## src/rtl/ps2_kbd_fifo_if.sv

```systemverilog
// ---------------------------------------------------------------------------
// ps2_kbd_fifo_if
// CPU-side bus of the PS/2 keyboard receiver.
//   raw_mode   CPU -> kbd  1 = push raw scancodes, 0 = push translated chars
//   kbd_rd     CPU -> kbd  pop the FIFO head (one pop per cycle high)
//   err_clr    CPU -> kbd  clear the sticky error flags
//   kbd        kbd -> CPU  FIFO head, 0 when empty
//   kbd_strb   kbd -> CPU  FIFO not empty
//   kbd_count  kbd -> CPU  number of entries held
//   frame_err  kbd -> CPU  sticky parity / stop-bit / timeout error
//   overflow   kbd -> CPU  sticky push-while-full
// master = CPU bus logic, slave = keyboard receiver.
// ---------------------------------------------------------------------------
interface ps2_kbd_fifo_if #(
   parameter int FIFO_DEPTH = 8
);
   localparam int CW = $clog2(FIFO_DEPTH + 1);

   logic          raw_mode;
   logic          kbd_rd;
   logic          err_clr;
   logic [7:0]    kbd;
   logic          kbd_strb;
   logic [CW-1:0] kbd_count;
   logic          frame_err;
   logic          overflow;

   modport master (
      output raw_mode, kbd_rd, err_clr,
      input  kbd, kbd_strb, kbd_count, frame_err, overflow
   );

   modport slave (
      input  raw_mode, kbd_rd, err_clr,
      output kbd, kbd_strb, kbd_count, frame_err, overflow
   );
endinterface

```

## src/rtl/ps2_kbd_fifo.sv

```systemverilog
// ---------------------------------------------------------------------------
// ps2_kbd_fifo
// PS/2 keyboard receiver for the 8-bit computer, fully in the system clock
// domain. Synchronises and filters the PS/2 lines, frames bytes (odd parity,
// stop bit, mid-frame timeout), tracks break/extended/shift state and pushes
// Apple-style characters (bit 7 set) or raw scancodes into an output FIFO.
// Ports:
//   clock       system clock
//   kbd_clr     asynchronous active-high reset
//   ps2_clk_in  raw PS/2 clock (asynchronous)
//   ps2_dat_in  raw PS/2 data  (asynchronous)
//   bus         CPU-side interface (slave modport), see ps2_kbd_fifo_if
// ---------------------------------------------------------------------------
module ps2_kbd_fifo #(
   parameter int FILTER_LEN  = 16,
   parameter int FIFO_DEPTH  = 8,
   parameter int TIMEOUT_CYC = 10000
) (
   input  logic           clock,
   input  logic           kbd_clr,
   input  logic           ps2_clk_in,
   input  logic           ps2_dat_in,
   ps2_kbd_fifo_if.slave  bus
);
   localparam int CW = $clog2(FIFO_DEPTH + 1);
   localparam int AW = $clog2(FIFO_DEPTH);
   localparam int TW = $clog2(TIMEOUT_CYC + 1);

   // ---------------- input conditioning ----------------
   // index 0 = PS/2 clock, index 1 = PS/2 data
   logic [1:0] w_raw;
   logic [1:0] w_filt;
   assign w_raw = {ps2_dat_in, ps2_clk_in};

   genvar gi;
   generate
      for (gi = 0; gi < 2; gi++) begin : g_line
         logic [1:0]            r_sync;
         logic [FILTER_LEN-1:0] r_hist;
         logic                  r_filt;

         always_ff @(posedge clock or posedge kbd_clr) begin
            if (kbd_clr) begin
               r_sync <= '1;
               r_hist <= '1;
               r_filt <= 1'b1;
            end else begin
               r_sync <= {r_sync[0], w_raw[gi]};
               r_hist <= {r_hist[FILTER_LEN-2:0], r_sync[1]};
               // Change only on a unanimous history; mixed history holds.
               if (&r_hist)
                  r_filt <= 1'b1;
               else if (~|r_hist)
                  r_filt <= 1'b0;
            end
         end
         assign w_filt[gi] = r_filt;
      end
   endgenerate

   logic r_clk_prev;
   logic w_fall;
   logic w_dat;
   assign w_fall = r_clk_prev & ~w_filt[0];
   assign w_dat  = w_filt[1];

   // ---------------- frame FSM ----------------
   typedef enum logic [1:0] {S_IDLE, S_DATA, S_PARITY, S_STOP} state_t;

   state_t        r_state, w_state_next;
   logic [2:0]    r_bitcnt, w_bitcnt_next;
   logic [7:0]    r_shift, w_shift_next;
   logic          r_parity, w_parity_next;
   logic [TW-1:0] r_to_cnt, w_to_cnt_next;
   logic          w_emit;
   logic          w_frame_bad;

   always_ff @(posedge clock or posedge kbd_clr) begin
      if (kbd_clr) begin
         r_clk_prev <= 1'b1;
         r_state    <= S_IDLE;
         r_bitcnt   <= '0;
         r_shift    <= '0;
         r_parity   <= 1'b0;
         r_to_cnt   <= '0;
      end else begin
         r_clk_prev <= w_filt[0];
         r_state    <= w_state_next;
         r_bitcnt   <= w_bitcnt_next;
         r_shift    <= w_shift_next;
         r_parity   <= w_parity_next;
         r_to_cnt   <= w_to_cnt_next;
      end
   end

   always_comb begin
      w_state_next  = r_state;
      w_bitcnt_next = r_bitcnt;
      w_shift_next  = r_shift;
      w_parity_next = r_parity;
      w_to_cnt_next = '0;
      w_emit        = 1'b0;
      w_frame_bad   = 1'b0;

      if (w_fall) begin
         case (r_state)
            S_IDLE: begin
               if (!w_dat) begin
                  w_state_next  = S_DATA;
                  w_bitcnt_next = '0;
               end
            end
            S_DATA: begin
               w_shift_next  = {w_dat, r_shift[7:1]};   // LSB arrives first
               w_bitcnt_next = r_bitcnt + 3'd1;
               if (r_bitcnt == 3'd7)
                  w_state_next = S_PARITY;
            end
            S_PARITY: begin
               w_parity_next = w_dat;
               w_state_next  = S_STOP;
            end
            S_STOP: begin
               if (w_dat && (^{r_shift, r_parity}))
                  w_emit = 1'b1;
               else
                  w_frame_bad = 1'b1;
               w_state_next = S_IDLE;
            end
            default: w_state_next = S_IDLE;
         endcase
      end else if (r_state != S_IDLE) begin
         // Gap since the last falling edge is too long: drop the partial byte.
         if (r_to_cnt == TW'(TIMEOUT_CYC - 1)) begin
            w_state_next = S_IDLE;
            w_frame_bad  = 1'b1;
         end else begin
            w_to_cnt_next = r_to_cnt + TW'(1);
         end
      end
   end

   // ---------------- decoder ----------------
   logic       r_emit;
   logic [7:0] r_byte;
   logic       r_break, w_break_next;
   logic       r_ext, w_ext_next;
   logic       r_lshift, w_lshift_next;
   logic       r_rshift, w_rshift_next;
   logic       w_push;
   logic [7:0] w_push_data;
   logic [8:0] w_xl;

   // {valid, character}; letters map the same shifted or not.
   function automatic logic [8:0] xlate(input logic [7:0] sc, input logic sh);
      logic [8:0] res;
      res = 9'h000;
      case (sc)
         8'h1C: res = 9'h1C1;  8'h32: res = 9'h1C2;  8'h21: res = 9'h1C3;
         8'h23: res = 9'h1C4;  8'h24: res = 9'h1C5;  8'h2B: res = 9'h1C6;
         8'h34: res = 9'h1C7;  8'h33: res = 9'h1C8;  8'h43: res = 9'h1C9;
         8'h3B: res = 9'h1CA;  8'h42: res = 9'h1CB;  8'h4B: res = 9'h1CC;
         8'h3A: res = 9'h1CD;  8'h31: res = 9'h1CE;  8'h44: res = 9'h1CF;
         8'h4D: res = 9'h1D0;  8'h15: res = 9'h1D1;  8'h2D: res = 9'h1D2;
         8'h1B: res = 9'h1D3;  8'h2C: res = 9'h1D4;  8'h3C: res = 9'h1D5;
         8'h2A: res = 9'h1D6;  8'h1D: res = 9'h1D7;  8'h22: res = 9'h1D8;
         8'h35: res = 9'h1D9;  8'h1A: res = 9'h1DA;
         default: res = 9'h000;
      endcase
      if (!res[8]) begin
         if (sh) begin
            case (sc)
               8'h52: res = 9'h1A2;  8'h16: res = 9'h1A1;  8'h1E: res = 9'h1C0;
               8'h26: res = 9'h1A3;  8'h25: res = 9'h1A4;  8'h2E: res = 9'h1A5;
               8'h36: res = 9'h1DE;  8'h3D: res = 9'h1A6;  8'h46: res = 9'h1A8;
               8'h45: res = 9'h1A9;  8'h3E: res = 9'h1AA;  8'h55: res = 9'h1AB;
               8'h41: res = 9'h1BC;  8'h49: res = 9'h1BE;  8'h4A: res = 9'h1BF;
               8'h4C: res = 9'h1BA;
               default: res = 9'h000;
            endcase
         end else begin
            case (sc)
               8'h45: res = 9'h1B0;  8'h16: res = 9'h1B1;  8'h1E: res = 9'h1B2;
               8'h26: res = 9'h1B3;  8'h25: res = 9'h1B4;  8'h2E: res = 9'h1B5;
               8'h36: res = 9'h1B6;  8'h3D: res = 9'h1B7;  8'h3E: res = 9'h1B8;
               8'h46: res = 9'h1B9;  8'h29: res = 9'h1A0;  8'h5A: res = 9'h18D;
               8'h76: res = 9'h19B;  8'h52: res = 9'h1A7;  8'h55: res = 9'h1BD;
               8'h4C: res = 9'h1BB;  8'h41: res = 9'h1AC;  8'h4E: res = 9'h1AD;
               8'h49: res = 9'h1AE;  8'h4A: res = 9'h1AF;
               default: res = 9'h000;
            endcase
         end
      end
      return res;
   endfunction

   assign w_xl = xlate(r_byte, r_lshift | r_rshift);

   always_comb begin
      w_break_next  = r_break;
      w_ext_next    = r_ext;
      w_lshift_next = r_lshift;
      w_rshift_next = r_rshift;
      w_push        = 1'b0;
      w_push_data   = r_byte;

      if (r_emit) begin
         if (bus.raw_mode)
            w_push = 1'b1;
         if (r_byte == 8'hF0) begin
            w_break_next = 1'b1;
         end else if (r_byte == 8'hE0) begin
            w_ext_next = 1'b1;
         end else if (r_break) begin
            w_break_next = 1'b0;
            w_ext_next   = 1'b0;
            if (r_byte == 8'h12) w_lshift_next = 1'b0;
            if (r_byte == 8'h59) w_rshift_next = 1'b0;
         end else if (r_byte == 8'h12 || r_byte == 8'h59) begin
            // E0 12 is a fake shift sent around some extended keys.
            if (!r_ext) begin
               if (r_byte == 8'h12) w_lshift_next = 1'b1;
               else                 w_rshift_next = 1'b1;
            end
            w_ext_next = 1'b0;
         end else if (r_ext) begin
            w_ext_next = 1'b0;
            if (!bus.raw_mode) begin
               case (r_byte)
                  8'h6B: begin w_push = 1'b1; w_push_data = 8'h88; end
                  8'h74: begin w_push = 1'b1; w_push_data = 8'h95; end
                  8'h5A: begin w_push = 1'b1; w_push_data = 8'h8D; end
                  default: w_push = 1'b0;
               endcase
            end
         end else if (!bus.raw_mode && w_xl[8]) begin
            w_push      = 1'b1;
            w_push_data = w_xl[7:0];
         end
      end
   end

   always_ff @(posedge clock or posedge kbd_clr) begin
      if (kbd_clr) begin
         r_emit   <= 1'b0;
         r_byte   <= '0;
         r_break  <= 1'b0;
         r_ext    <= 1'b0;
         r_lshift <= 1'b0;
         r_rshift <= 1'b0;
      end else begin
         r_emit   <= w_emit;
         if (w_emit)
            r_byte <= r_shift;
         r_break  <= w_break_next;
         r_ext    <= w_ext_next;
         r_lshift <= w_lshift_next;
         r_rshift <= w_rshift_next;
      end
   end

   // ---------------- output FIFO ----------------
   logic [7:0]    r_mem [FIFO_DEPTH];
   logic [AW-1:0] r_rd_ptr, r_wr_ptr, w_rd_next;
   logic [CW-1:0] r_count, w_count_next, w_after_pop;
   logic [7:0]    r_kbd;
   logic          r_frame_err, r_overflow;
   logic          w_pop, w_full, w_push_ok, w_ovf_set;

   assign w_pop        = bus.kbd_rd && (r_count != '0);
   assign w_full       = (r_count == CW'(FIFO_DEPTH));
   assign w_push_ok    = w_push && (!w_full || w_pop);
   assign w_ovf_set    = w_push && w_full && !w_pop;
   assign w_rd_next    = r_rd_ptr + AW'(w_pop);
   assign w_after_pop  = r_count - CW'(w_pop);
   assign w_count_next = w_after_pop + CW'(w_push_ok);

   always_ff @(posedge clock) begin
      if (w_push_ok)
         r_mem[r_wr_ptr] <= w_push_data;
   end

   always_ff @(posedge clock or posedge kbd_clr) begin
      if (kbd_clr) begin
         r_rd_ptr    <= '0;
         r_wr_ptr    <= '0;
         r_count     <= '0;
         r_kbd       <= '0;
         r_frame_err <= 1'b0;
         r_overflow  <= 1'b0;
      end else begin
         r_rd_ptr <= w_rd_next;
         r_wr_ptr <= r_wr_ptr + AW'(w_push_ok);
         r_count  <= w_count_next;
         // Registered head; bypass the incoming byte when it becomes head.
         if (w_count_next == '0)
            r_kbd <= 8'h00;
         else if (w_after_pop == '0)
            r_kbd <= w_push_data;
         else
            r_kbd <= r_mem[w_rd_next];
         // A new error in the clearing cycle keeps the flag set.
         r_frame_err <= w_frame_bad | (r_frame_err & ~bus.err_clr);
         r_overflow  <= w_ovf_set   | (r_overflow  & ~bus.err_clr);
      end
   end

   assign bus.kbd       = r_kbd;
   assign bus.kbd_strb  = (r_count != '0);
   assign bus.kbd_count = r_count;
   assign bus.frame_err = r_frame_err;
   assign bus.overflow  = r_overflow;
endmodule
```

## src/flat_wrapper.sv

```systemverilog
// flat-port wrapper written by rule: the top's interface ports become plain ports
module ps2_kbd_fifo_flat 
#(
   parameter int FILTER_LEN  = 16,
   parameter int FIFO_DEPTH  = 8,
   parameter int TIMEOUT_CYC = 10000
)
  (clock, kbd_clr, ps2_clk_in, ps2_dat_in, bus_raw_mode, bus_kbd_rd, bus_err_clr, bus_kbd, bus_kbd_strb, bus_kbd_count, bus_frame_err, bus_overflow);
  ps2_kbd_fifo_if #(.FIFO_DEPTH(FIFO_DEPTH)) bus_i ();
  input  logic clock;
  input  logic kbd_clr;
  input  logic ps2_clk_in;
  input  logic ps2_dat_in;
  input wire logic [$bits(bus_i.raw_mode)-1:0] bus_raw_mode;
  input wire logic [$bits(bus_i.kbd_rd)-1:0] bus_kbd_rd;
  input wire logic [$bits(bus_i.err_clr)-1:0] bus_err_clr;
  output wire logic [$bits(bus_i.kbd)-1:0] bus_kbd;
  output wire logic [$bits(bus_i.kbd_strb)-1:0] bus_kbd_strb;
  output wire logic [$bits(bus_i.kbd_count)-1:0] bus_kbd_count;
  output wire logic [$bits(bus_i.frame_err)-1:0] bus_frame_err;
  output wire logic [$bits(bus_i.overflow)-1:0] bus_overflow;
  assign bus_i.raw_mode = bus_raw_mode;
  assign bus_i.kbd_rd = bus_kbd_rd;
  assign bus_i.err_clr = bus_err_clr;
  assign bus_kbd = bus_i.kbd;
  assign bus_kbd_strb = bus_i.kbd_strb;
  assign bus_kbd_count = bus_i.kbd_count;
  assign bus_frame_err = bus_i.frame_err;
  assign bus_overflow = bus_i.overflow;
  ps2_kbd_fifo #(.FILTER_LEN(FILTER_LEN), .FIFO_DEPTH(FIFO_DEPTH), .TIMEOUT_CYC(TIMEOUT_CYC)) u_core (.clock(clock), .kbd_clr(kbd_clr), .ps2_clk_in(ps2_clk_in), .ps2_dat_in(ps2_dat_in), .bus(bus_i));
endmodule
```

## config.mk

```make
export PLATFORM = asap7
export DESIGN_NAME = ps2_kbd_fifo_flat
export DESIGN_NICKNAME = d
export VERILOG_FILES = /design/src/rtl/ps2_kbd_fifo_if.sv /design/src/rtl/ps2_kbd_fifo.sv /design/src/flat_wrapper.sv
export SDC_FILE = /design/constraint.sdc
export NUM_CORES = 1
export LEC_CHECK = 0
export BUFFER_PORTS_ARGS = -buffer_cell BUFx2_ASAP7_75t_R
export CAP_MARGIN = 25
export CELL_PAD_IN_SITES_DETAIL_PLACEMENT = 1
export CELL_PAD_IN_SITES_GLOBAL_PLACEMENT = 2
export CORE_MARGIN = 2
export CORE_UTILIZATION = 45
export CORNER = WC
export DETAILED_ROUTE_END_ITERATION = 6
export PLACE_DENSITY = 0.93
export SLEW_MARGIN = 20
export SYNTH_ARGS = -nofsm -noshare
export SYNTH_HDL_FRONTEND = slang
export SYNTH_SLANG_ARGS = --single-unit
```

## constraint.sdc

```tcl
# times in ps, capacitances in fF
create_clock -name clock -period 1740 [get_ports clock]
set_clock_uncertainty 5 [all_clocks]
set_input_delay 435 -clock clock [delete_from_list [all_inputs] [get_ports clock]]
set_output_delay 435 -clock clock [all_outputs]
set_load 3 [all_outputs]
```

### After elaboration in Yosys (flattened, before gate mapping)

Memory sizes are Yosys's and may differ from the RTL's.
Cells that the tools add are included.

* flip-flop bits (word level): 100
* memory bits (writable): 64
* output and inout port bits: 15
* bits in read-only memories: 1024
* word-level logic and storage cells: 183
* bits of input ports: 7
* bits in latches: 0
* memories kept: 2

Memories
* (name not given): depth 128, bits a word 8, rd ports 1, clocked after memory_dff 0, wr ports 0, line ps2_kbd_fifo.sv:158 `case (sc)`
* u_core.r_mem: depth 8, bits a word 8, rd ports 1, clocked after memory_dff 0, wr ports 1, line ps2_kbd_fifo.sv:263 `logic [7:0] r_mem [FIFO_DEPTH];`

* div/mod/pow operators: 0
* muxes and demuxes: 64
* multiply operators: 0
* shift operators: 0
* eq/ne operators: 42
* $lt $le $gt $ge: 0
* reduce and logical (&&, ||, !) cells: 35
* add/sub/neg operators: 6
* bitwise operators: 10

Operator list (number)
* 9-bit one-hot mux with 20 select lines: 1
* 9-bit one-hot mux with 16 select lines: 1
* 8-bit by 7-bit == test with 1-bit output (second input constant): 14
* 8-bit 2-to-1 mux: 10
* 8-bit by 6-bit == test with 1-bit output (second input constant): 7
* 14-bit 2-to-1 mux: 3
* 1-bit 2-to-1 mux: 37
* 16-bit AND reduction: 2
* 16-bit OR reduction: 2
* 9-bit 2-to-1 mux: 3
* 8-bit by 5-bit == test with 1-bit output (second input constant): 3
* 8-bit one-hot mux with 3 select lines: 1
* 8-bit == test (second input constant): 2
* 14-bit by 1-bit adder with 14-bit output (second input constant): 1
* 14-bit == test (second input constant): 1
* 7-bit AND reduction: 2
* 2-bit nonzero test: 6
* 2-bit 2-to-1 mux: 5
* 2-bit by 1-bit != test with 1-bit output (second input constant): 5
* 9-bit parity: 1
* 4-bit zero test: 2
* 2-bit one-hot mux with 4 select lines: 1
* 2-bit AND reduction: 4
* 3-bit by 1-bit adder with 3-bit output: 2
* 22 further kinds: 41

### Longest topological paths before layout

Gate-level depths: netlist (run 1).

* depth after elaboration: 16
* mapped depth: 13
* gate-level depth less buffers: 10

### Worst setup path before layout (run 1)

Ideal clock, no wire load.

* path kind: input-to-reg
* start point: input port bus_kbd_rd
* end point: register u_core.r_kbd[0], in the netlist u_core.bus.kbd[0]
* buffers on the path: 2
* stages on the path: 12
* arrival: 904.0 ps
* path slack: 820.1 ps
* required time: 1724.1 ps
* library setup time: 10.9 ps
* cell sequence: INVx1 > OR3x1 > BUFx6f > OR2x2 > XNOR2x1 > INVx3 > AND2x2 > OA211x2 > OR4x1 > OA22x2 > OA211x2 > BUFx3

* elaborated cells between the ends (all ways): 11
* classes of those cells: add/sub: 3; mux: 2; reduce/logical: 5; memory: 1

RTL lines
* from (decl): line flat_wrapper.sv:15 `input wire logic [$bits(bus_i.kbd_rd)-1:0] bus_kbd_rd;`
* 1-bit logical AND: line ps2_kbd_fifo.sv:270 `assign w_pop = bus.kbd_rd && (r_count != '0);`
* 3-bit by 1-bit adder with 3-bit output: line ps2_kbd_fifo.sv:274 `assign w_rd_next = r_rd_ptr + AW'(w_pop);`
* named net u_core.w_rd_next[2]: line ps2_kbd_fifo.sv:264 `logic [AW-1:0] r_rd_ptr, r_wr_ptr, w_rd_next;`
* memory 8 x 8 bit
* 8-bit 2-to-1 mux: line ps2_kbd_fifo.sv:298 `else if (w_after_pop == '0)`
* 8-bit 2-to-1 mux: line ps2_kbd_fifo.sv:296 `if (w_count_next == '0)`
* to (signal assigned): line ps2_kbd_fifo.sv:299 `r_kbd <= w_push_data;`
* to (signal assigned): line ps2_kbd_fifo.sv:301 `r_kbd <= r_mem[w_rd_next];`
* to (decl): line ps2_kbd_fifo.sv:266 `logic [7:0] r_kbd;`

The timed path passes the listed nets, and every way through them passes these cells.
A chain may end at the register's enable or synchronous reset.

### Final worst setup path (run 1)

* start point: register u_core.r_byte[0]
* end point: memory u_core.r_mem[3][4]

* word-level cells in the longest chain between the ends: 15
* elaborated cells between the ends (all ways): 56
* classes of those cells: eq/ne: 26; mux: 25; reduce/logical: 4; memory: 1

RTL lines
* from (decl): line ps2_kbd_fifo.sv:145 `logic [7:0] r_byte;`
* from (signal assigned): line ps2_kbd_fifo.sv:254 `r_byte <= r_shift;`
* parallel branches: the longest is 15 deep, another holds memory 128 x 8 bit
* to (decl): line ps2_kbd_fifo.sv:263

Several ways; the timed one is not identified.

==> flow_summary.toml, run 1 <==
[power]
power.sequential.fraction_pct = 36.8
p_int_mw = 0.171
ir_drop_v = 0.000602
p_sw_share_pct = 32.4
combPwrFrac_pct = 34.5
p_switching_mw = 0.0830
pwr-share-clk_pct = 28.7
leakage_nw = 1660
powerDensity_mw_per_mm2 = 1790

[drt]
first_iter_violations = 382
ant_nets = 0
drtPass1Iterations = 4
drc = 0
vias = 9405
wl_per_cell_um = 2.44
vias_per_cell = 7.79
drt-total-wl_mm = 2.95

[cells_and_area]
nets = 1075
fillers = 1890
drive_gt1_share_pct = 25.1
antennaDiodeCount = 0
syn_to_final_growth_pct = 7.63

[die]
rows = 63
fp.dieH_um = 21.2
num_io_pins = 22
initial_utilization_pct = 45.6
die_w_um = 21.2
dieArea_sq_um = 448
fp.coreArea_sq_um = 291

[worst_setup_path]
worstSetupStartpoint = "u_core.r_byte[0]$_DFFE_PP0P_"
endpoint = "u_core.r_mem[3][4]$_DFFE_PP_"
cp-end-kind = "flip-flop"
reg2reg_depth = 11
r2r_start = "u_core.r_byte[0]$_DFFE_PP0P_"
r2r-end = "u_core.r_mem[3][4]$_DFFE_PP_"
worstPathArrival_ps = 1112
crit_type = "flip-flop to flip-flop"
worstPathRequired_ps = 1838
cp_max_fo = 45
r2r_setup_slack_ps = 726
cp-start-kind = "flip-flop"

[synth]
synthCells = 980
synth_top_area_cell = "DFFASRHQNx1"
yosysUniqueCellTypes = 47
netlist_area_sq_um = 133
synth_area_per_cell_sq_um = 0.135
yosys-top-cells-area = "DFFASRHQNx1, DFFHQNx1, AO21x1"
yosys_warnings = 1
yosysMostFrequentCell = "INVx1"
ys.flop_type = "DFFASRHQNx1"
synth_top_area_share_pct = 28.6
async_flop_share_pct = 61.0
ys_ff_latch = 164
synth_common_cells = "INVx1, DFFASRHQNx1, AO21x1"
ys_seq_area_share_pct = 42.6

[clocking]
clk_pin_slew_ps = 24
cts_setup_buffers = 0
cts_sinks = 164
cts_buffers = 17
clockRootBuffer = "BUFx4"
clkLatencyLatePin_ps = 127
hold_buffers = 0
cts_resized = 0
cts_htree_levels = 4
cts_tree = "done"
cts_max_path_buffers = 2

[job]
max-cap-violations = 0

[status]
status = "finished clean"

[sta]
fmax_ghz = 0.986
finalSetupViolations = 0
tightest_slew_ps = 235
period_share_pct = 58.3
tns_ps = 0
finalHoldViolations = 0
maxSlewHeadroom_pct = 26.6
slew_violations = 0
rsz0062_at_grt = "no"
whs_ps = 62.4
min_period_ps = 1014

[place]
io_buffers = 21
dp.final_hpwl_mm = 2.13
gp_congestion = 0.571

[grt]
grt_max_degree = 56
grt_pass1_vias = 8493
grt_pass1_wl_mm = 4.57
grt_overflow = 0
grt_use_total_pct = 7.80

[worst_hold_path]
hold_path.class = "flip-flop to flip-flop"
-- cells in the final DEF (no fill, tap or decap), types with 35 or more instances in the layout --
master,n
OA211x2,35
OR3x1,35
AO21x1,90
DFFASRHQNx1,100
DFFHQNx1,64
OA21x2,69
NAND2x1,61
INVx1,118
TIEHIx1,100
AND2x2,47
AND3x1,68
-- registers in the layout, summed over array words and instances (netlist names), 2 cells and up --
| signal | cells |
|---|---|
| u_core.bus.kbd | 8 |
| u_core.bus.kbd_count | 4 |
| u_core.g_line.r_filt | 2 |
| u_core.g_line.r_hist | 32 |
| u_core.g_line.r_sync | 4 |
| u_core.r_bitcnt | 3 |
| u_core.r_byte | 8 |
| u_core.r_mem | 64 |
| u_core.r_rd_ptr | 3 |
| u_core.r_shift | 8 |
| u_core.r_state | 2 |
| u_core.r_to_cnt | 14 |
| u_core.r_wr_ptr | 3 |
-- logic make-up after synthesis --
family | synth area share (%)
AND/OR/NAND/NOR | 22.5
AO/OA/AOI/OAI | 24.1
buffers and inverters | 7.91
flip-flops | 42.6
XOR/XNOR | 2.80
other | 0.0330
-- per-layer routing --
metal / part of all wire (%) / wire length (um) / up-vias / track usage [%]
M5: 1.1 / 32 / 0 / 1.24
M4: 6.9 / 203 / 33 / 1.60
M1: - / - / 3501 / -
M7: 0 / 0 / - / 0
M2: 40 / 1170 / 5434 / 18.3
M6: 0 / 0 / 0 / 0
M3: 52 / 1550 / 437 / 16.5
-- worst min-delay path by stage --
stage / start / to / slack (ps) / cells past startpoint
final: u_core.g_line[0].r_sync[1]$_DFF_PP1_ / u_core.g_line[0].r_hist[0]$_DFF_PP1_ / 62 / 1
after global routing: u_core.g_line[0].r_sync[0]$_DFF_PP1_ / u_core.g_line[0].r_sync[1]$_DFF_PP1_ / 65 / 1
after CTS: u_core.g_line[0].r_sync[1]$_DFF_PP1_ / u_core.g_line[0].r_hist[0]$_DFF_PP1_ / 63 / 1
after detailed placement: u_core.g_line[0].r_sync[1]$_DFF_PP1_ / u_core.g_line[0].r_hist[0]$_DFF_PP1_ / 63 / 1
after global placement: u_core.g_line[0].r_sync[1]$_DFF_PP1_ / u_core.g_line[0].r_hist[0]$_DFF_PP1_ / 63 / 1
after floorplan: u_core.g_line[0].r_sync[1]$_DFF_PP1_ / u_core.g_line[0].r_hist[0]$_DFF_PP1_ / 62 / 1
-- power by group through the flow --
stage / Sequential, mW / Clock [mW] / Combinational, mW
6_report: 0.0941 / 0.0735 / 0.0883
4_1_cts: 0.0942 / 0.0739 / 0.0880
2_1_floorplan: 0.0930 / 0 / 0.0817
5_1_grt: 0.0948 / 0.0768 / 0.0922
3_5_place_dp: 0.0962 / 0 / 0.0877
3_3_place_gp: 0.0961 / 0 / 0.0866
-- critical path, cell delays in order (launching register included) --
cell and delay (ps):
DFFASRHQNx1 82, BUFx2 93, INVx2 83, AND4x2 62
AO32x1 69, OR4x1 71, NOR3x1 32, AOI221x1 83
AO21x2 132, BUFx3 120, NAND2x2 79, OA21x2 50
-- final cells by class --
class / count / area [sq um] / area share (%)
Clock buffer: 27 / 4.59 / 3.22
Inverter: 123 / 5.54 / 3.88
Sequential cell: 164 / 56.6 / 39.6
Tap cell: 126 / 3.67 / 2.57
Tie cell: 100 / 4.37 / 3.06
Clock inverter: 5 / 0.335 / 0.235
Timing Repair Buffer: 29 / 2.14 / 1.50
Multi-Input combinational cell: 633 / 65.6 / 45.9
-- through the flow --
step | power, mW | cell area, sq um | setup WS (ps) | instances | util (%)
after global routing | 0.264 | 143 | 698 | 1207 | 49.0
after detailed placement | 0.184 | 138 | 712 | 1175 | 47.4
after CTS | 0.256 | 143 | 740 | 1207 | 49.0
after global placement | 0.183 | 138 | 718 | 1175 | 47.4
after floorplan | 0.175 | 137 | 586 | 1079 | -
final | 0.256 | 143 | 726 | 1207 | 49.0
Power figures use the tool's default switching activity.
==> inputs of run 2 (changes only) <==
--- a/config.mk
+++ b/config.mk
@@ -10,10 +10,10 @@
 export CELL_PAD_IN_SITES_DETAIL_PLACEMENT = 1
 export CELL_PAD_IN_SITES_GLOBAL_PLACEMENT = 2
 export CORE_MARGIN = 2
-export CORE_UTILIZATION = 45
+export CORE_UTILIZATION = 43
 export CORNER = WC
 export DETAILED_ROUTE_END_ITERATION = 6
-export PLACE_DENSITY = 0.93
+export PLACE_DENSITY = 0.9
 export SLEW_MARGIN = 20
 export SYNTH_ARGS = -nofsm -noshare
 export SYNTH_HDL_FRONTEND = slang
==> constraint.sdc (replaced) <==
# times in ps, capacitances in fF
create_clock -name clock -period 940 [get_ports clock]
set_clock_uncertainty 5 [all_clocks]
set_input_delay 235 -clock clock [delete_from_list [all_inputs] [get_ports clock]]
set_output_delay 235 -clock clock [all_outputs]
set_load 3 [all_outputs]
==> flow_summary.toml, run 2 (synthesized netlist as in run 1, its figures left out) <==
[clocking]
cts_resized = 0
cts_sinks = 164
cts_htree_levels = 4
hold_buffers = 0
cts_max_path_buffers = 2
cts_buffers = 17
clk_pin_slew_ps = 27
cts_setup_buffers = 0
cts_tree = "done"
clockRootBuffer = "BUFx4"
clkLatencyLatePin_ps = 128

[job]
max-cap-violations = 0

[worst_setup_path]
r2r_start = "u_core.r_byte[3]$_DFFE_PP0P_"
timing.critical_path.mode_cell = "AO221x1"
worstSetupStartpoint = "u_core.r_byte[3]$_DFFE_PP0P_"
cp_slowest_cell = "DFFASRHQNx1"
path_cells = "INVx1 -> BUFx2 -> AND3x1 -> AND2x2 -> AO221x1 -> NOR3x2 -> AO221x1 -> AO21x1 -> AO32x1 -> OA211x2"
cp-start-kind = "flip-flop"
worstPathRequired_ps = 1029
cp_max_fo = 16
worstPathArrival_ps = 895
crit_type = "flip-flop to flip-flop"
max_stage_delay_ps = 161
cp-end-kind = "flip-flop"

[status]
status = "finished clean"

[cells_and_area]
final_common_cell = "INVx1"
regMostFlops = "u_core.r_mem"
finish.utilization_pct = 47.7
drive_gt1_share_pct = 25.8
syn_to_final_growth_pct = 8.77
antennaDiodeCount = 0
largest_reg_flops = 64
nets = 1083
layout_common_cells = "INVx1, DFFASRHQNx1, TIEHIx1"
largest_registers = "u_core.r_mem x64, u_core.g_line.r_hist x32, u_core.r_to_cnt x14"

[sta]
maxSlewHeadroom_pct = 33.5
whs_ps = 57.5
fmax_ghz = 1.24
finalSetupViolations = 0
slew_violations = 0
rsz0062_at_grt = "no"
finalHoldViolations = 0
tns_ps = 0
min_period_ps = 806
tightest_slew_ps = 213
period_share_pct = 85.8

[power]
ir_drop_v = 0.00136
leakage_nw = 1690
powerDensity_mw_per_mm2 = 3300
p_switching_mw = 0.168
combPwrFrac_pct = 34.6
p_int_mw = 0.307
p_sw_share_pct = 35.2
pwr-share-clk_pct = 29.1
power.sequential.fraction_pct = 36.3

[place]
io_buffers = 21
gp_congestion = 0.559
dp.final_hpwl_mm = 2.21

[drt]
vias = 9482
drtPass1Iterations = 3
first_iter_violations = 313
wl_per_cell_um = 2.46
wl_m3_mm = 1.60
drt-total-wl_mm = 3.00
vias_per_cell = 7.79
ant_nets = 0
drc = 0
wl_m4_um = 194
wl_m2_mm = 1.17

[die]
fp.dieH_um = 21.6
initial_utilization_pct = 43.9
rows = 64
dieArea_sq_um = 465
die_w_um = 21.6
num_io_pins = 22
fp.coreArea_sq_um = 302

[grt]
grt_pass1_wl_mm = 4.66
grt_use_total_pct = 7.78
grt_max_degree = 54
grt_overflow = 0
grt_pass1_vias = 8640

[worst_hold_path]
hold_path.class = "flip-flop to flip-flop"
worstHoldStart = "u_core.g_line[1].r_sync[1]$_DFF_PP1_"
-- run 2: cell types whose count changed in the layout (fill, tap and decap cells not counted), moves of 2 or more --
cell          delta
BUFx3            -2
BUFx6f           +2
BUFx4f           -3
CKINVDCx5p33     +2
INVx1            -2
INVx6            +2
INVx8            +2
INVx5            +6
-- run 2: per-layer routing --
metal  GRT usage (%)  part of all wire (%)  up-vias
M1                 -                     -     3517
M2              17.8                    39     5485
M3              16.8                    53      444
M4              1.61                   6.5       36
M5              1.23                   1.1        0
M6                 0                     0        0
M7                 0                     0        -
-- run 2: worst paths after layout --
kind,to,slack (ps),cells after the start
worst max-delay path,u_core.bus.kbd[5]$_DFF_PP0_,134,10
max in group asynchronous,u_core.r_byte[5]$_DFFE_PP0P_,600,3
worst max register to register,u_core.bus.kbd[5]$_DFF_PP0_,134,10
worst min-delay path,u_core.g_line[1].r_hist[0]$_DFF_PP1_,57,1
worst min register to register,u_core.g_line[1].r_hist[0]$_DFF_PP1_,57,1
min in group asynchronous,u_core.r_to_cnt[10]$_DFF_PP0_,139,2
-- run 2: metrics by stage --
step                power, mW  instances  instance area, sq um  setup WS, ps
floorplan               0.322       1079                   137           220
global placement        0.340       1185                   139           139
detailed placement      0.341       1185                   139           130
CTS                     0.478       1217                   144           144
global route            0.492       1217                   144           112
finish                  0.476       1217                   144           134
-- run 2: area by class of cell --
| type | count | area, sq um |
|---|---|---|
| clock buffer | 17 | 3.37 |
| clock inverter | 15 | 2.26 |
| fill | 1900 | 158 |
| inverter | 123 | 5.55 |
| multi-input combinational | 633 | 65.6 |
| sequential | 164 | 56.6 |
| tap | 128 | 3.73 |
| tie | 100 | 4.37 |
| timing repair buffer | 37 | 2.89 |
-- run 2: power by group through the flow --
stage	combinational, mW	clock (mW)	sequential [mW]
CTS	0.165	0.140	0.173
detailed placement	0.164	0	0.177
global placement	0.163	0	0.177
finish	0.165	0.139	0.173
floorplan	0.150	0	0.172
global route	0.172	0.146	0.174
-- run 2: worst max-delay path, delay by kind of cell, from the launching register on --
kind	cells	cell delay (ps)
buffers and inverters	2	148
DFF	1	161
AOI/OAI and AO/OA	5	346
and+or+nand+nor	3	108
==> inputs of run 3 (changes only) <==
--- a/config.mk
+++ b/config.mk
@@ -5,6 +5,7 @@
 export SDC_FILE = /design/constraint.sdc
 export NUM_CORES = 1
 export LEC_CHECK = 0
+export ABC_AREA = 1
 export BUFFER_PORTS_ARGS = -buffer_cell BUFx2_ASAP7_75t_R
 export CAP_MARGIN = 25
 export CELL_PAD_IN_SITES_DETAIL_PLACEMENT = 1
@@ -13,7 +14,7 @@
 export CORE_UTILIZATION = 43
 export CORNER = WC
 export DETAILED_ROUTE_END_ITERATION = 6
-export PLACE_DENSITY = 0.9
+export PLACE_DENSITY = 0.91
 export SLEW_MARGIN = 20
 export SYNTH_ARGS = -nofsm -noshare
 export SYNTH_HDL_FRONTEND = slang
==> flow_summary.toml, run 3 <==
[synth]
ys_ff_latch = 164
yosys-top-cells-area = "DFFASRHQNx1, DFFHQNx1, NAND2x1"
synth_common_cells = "INVx1, NAND2x1, DFFASRHQNx1"
synth_top_area_cell = "DFFASRHQNx1"
yosysUniqueCellTypes = 39
yosys_warnings = 1
netlist_area_sq_um = 142
async_flop_share_pct = 61.0
synth_top_area_share_pct = 26.6
ys_seq_area_share_pct = 39.7
yosysMostFrequentCell = "INVx1"
ys.flop_type = "DFFASRHQNx1"
synth_area_per_cell_sq_um = 0.130
synthCells = 1095

[worst_setup_path]
r2r-end = "u_core.r_mem[7][4]$_DFFE_PP_"
r2r_start = "u_core.r_byte[5]$_DFFE_PP0P_"
worstPathArrival_ps = 971
cp_max_fo = 15
cp-start-kind = "flip-flop"
cp-end-kind = "flip-flop"
max_stage_delay_ps = 160
crit_type = "flip-flop to flip-flop"
cp.depth = 18
worstPathRequired_ps = 1033
timing.critical_path.mode_cell = "NAND2x2"
path_buf_inv = 1
critical_path.top_delay_family = "simple AND/OR/NAND/NOR gates"
r2r_setup_slack_ps = 62
reg2reg_depth = 18
path_cells = "INVx3 -> NAND2x1 -> NOR2x1 -> NAND2x2 -> NAND3x1 -> NOR2x2 -> NAND2x1 -> NOR2x1 -> OAI21x1 -> NAND2x2 -> NOR2x2 -> OAI21x1 -> AOI21x1 -> NAND2x2 -> NOR2x2 -> NAND2x2 -> NAND2x1 -> OAI21x1"
cp_slowest_cell = "DFFASRHQNx1"

[drt]
drt-total-wl_mm = 2.78
ant_nets = 0
vias_per_cell = 6.82
drtPass1Iterations = 4
drc = 0
first_iter_violations = 178
vias = 9287
wl_per_cell_um = 2.04

[worst_hold_path]
worstHoldStart = "u_core.g_line[1].r_sync[0]$_DFF_PP1_"
hold_path.class = "flip-flop to flip-flop"
min_path_cells = 1
holdPathEnd = "u_core.g_line[1].r_sync[1]$_DFF_PP1_"

[sta]
tns_ps = 0
slew_violations = 0
maxSlewHeadroom_pct = 34.0
finalSetupViolations = 0
tightest_slew_ps = 211
rsz0062_at_grt = "no"
min_period_ps = 878
period_share_pct = 93.4
fin_ws_ps = 62.3
finalHoldViolations = 0
fmax_ghz = 1.14

[job]
max-cap-violations = 0

[clocking]
clkLatencyLatePin_ps = 128
hold_buffers = 0
cts_buffers = 17
cts_resized = 0
cts_setup_buffers = 0
cts_sinks = 164
cts_max_path_buffers = 2
cts_tree = "done"
clockRootBuffer = "BUFx4"
clk_pin_slew_ps = 26
cts_htree_levels = 4

[place]
io_buffers = 21
post-place-ws_ps = 74.3
dp.cells = 1326
dp.final_hpwl_mm = 2.13
gp_congestion = 0.582

[cells_and_area]
layout_common_cells = "INVx1, NAND2x1, DFFASRHQNx1, TIEHIx1, NOR2x1"
largest_reg_flops = 64
syn_to_final_growth_pct = 9.05
fillers = 2143
largest_registers = "u_core.r_mem x64, u_core.g_line.r_hist x32, u_core.r_to_cnt x14"
final_common_cell = "INVx1"
drive_gt1_share_pct = 16.7
antennaDiodeCount = 0
regMostFlops = "u_core.r_mem"
finalNonFillerCells = 1362
nets = 1224

[power]
ir_drop_v = 0.00167
powerDensity_mw_per_mm2 = 2870
leakage_nw = 1810

[grt]
grt_max_degree = 76
grt_use_total_pct = 6.98
grt_pass1_wl_mm = 4.45
grt_overflow = 0
grt_pass1_vias = 8851

[die]
fp.dieH_um = 22.2
die_w_um = 22.2
num_io_pins = 22
fp.coreArea_sq_um = 323
dieArea_sq_um = 493
rows = 66
initial_utilization_pct = 44.1

[status]
status = "finished clean"
## run 3: how the worst max path moves through the flow
| stage | end | slack (ps) | startpoint |
|---|---|---|---|
| 2_1_floorplan | u_core.r_mem[3][6]$_DFFE_PP_ | 210 | u_core.r_byte[7]$_DFFE_PP0P_ |
| 3_3_place_gp | u_core.r_mem[7][4]$_DFFE_PP_ | 86 | u_core.r_byte[5]$_DFFE_PP0P_ |
| 3_5_place_dp | u_core.r_mem[7][4]$_DFFE_PP_ | 74 | u_core.r_byte[1]$_DFFE_PP0P_ |
| 4_1_cts | u_core.r_mem[7][4]$_DFFE_PP_ | 65 | u_core.r_byte[1]$_DFFE_PP0P_ |
| 5_1_grt | u_core.r_mem[7][4]$_DFFE_PP_ | 24 | u_core.r_byte[5]$_DFFE_PP0P_ |
| 6_report | u_core.r_mem[7][4]$_DFFE_PP_ | 62 | u_core.r_byte[5]$_DFFE_PP0P_ |
## run 3: area by class of cell
cell class | instances | area, sq um | share of cell area [%]
multi-input combinational | 683 | 71.4 | 45.9
sequential | 164 | 56.6 | 36.4
inverter | 208 | 9.46 | 6.09
tie | 100 | 4.37 | 2.82
timing repair buffer | 43 | 4.13 | 2.66
clock buffer | 21 | 4.07 | 2.62
tap | 132 | 3.85 | 2.48
clock inverter | 11 | 1.53 | 0.985
## run 3: layer usage
metal / routed length [um] / part of all wire (%) / up-vias / track usage (%)
M5: 31 / 1.1 / 0 / 1.15
M2: 1170 / 42 / 5265 / 16.9
M7: 0 / 0 / - / 0
M3: 1390 / 50 / 339 / 14.2
M4: 193 / 6.9 / 29 / 1.59
M1: - / - / 3654 / -
M6: 0 / 0 / 0 / 0
## run 3: where the power goes
part / switching, mW / internal [mW]
registers: 0.00443 / 0.144
logic: 0.0954 / 0.0587
clock network: 0.0657 / 0.0757
## run 3: logic make-up (layout without fill, tap and decap cells)
logic type | after synthesis | after routing | synth area share [%]
buffers and inverters | 247 | 283 | 10.2
other | 1 | 100 | 0.0307
flip-flops | 164 | 164 | 39.7
AND/OR/NAND/NOR | 382 | 382 | 26.4
AO/OA/AOI/OAI | 284 | 284 | 21.8
XOR/XNOR | 17 | 17 | 1.91
## run 3: stage by stage
stage | power, mW | hold slack, ps | instance area [sq um] | utilization (%)
after floorplan | 0.277 | 62.2 | 147 | -
after global placement | 0.302 | 63.6 | 148 | 45.9
after detailed placement | 0.308 | 64.7 | 149 | 46.0
after CTS | 0.447 | 64.6 | 154 | 47.8
after global routing | 0.462 | 67.4 | 155 | 48.0
final | 0.446 | 63.0 | 155 | 48.0
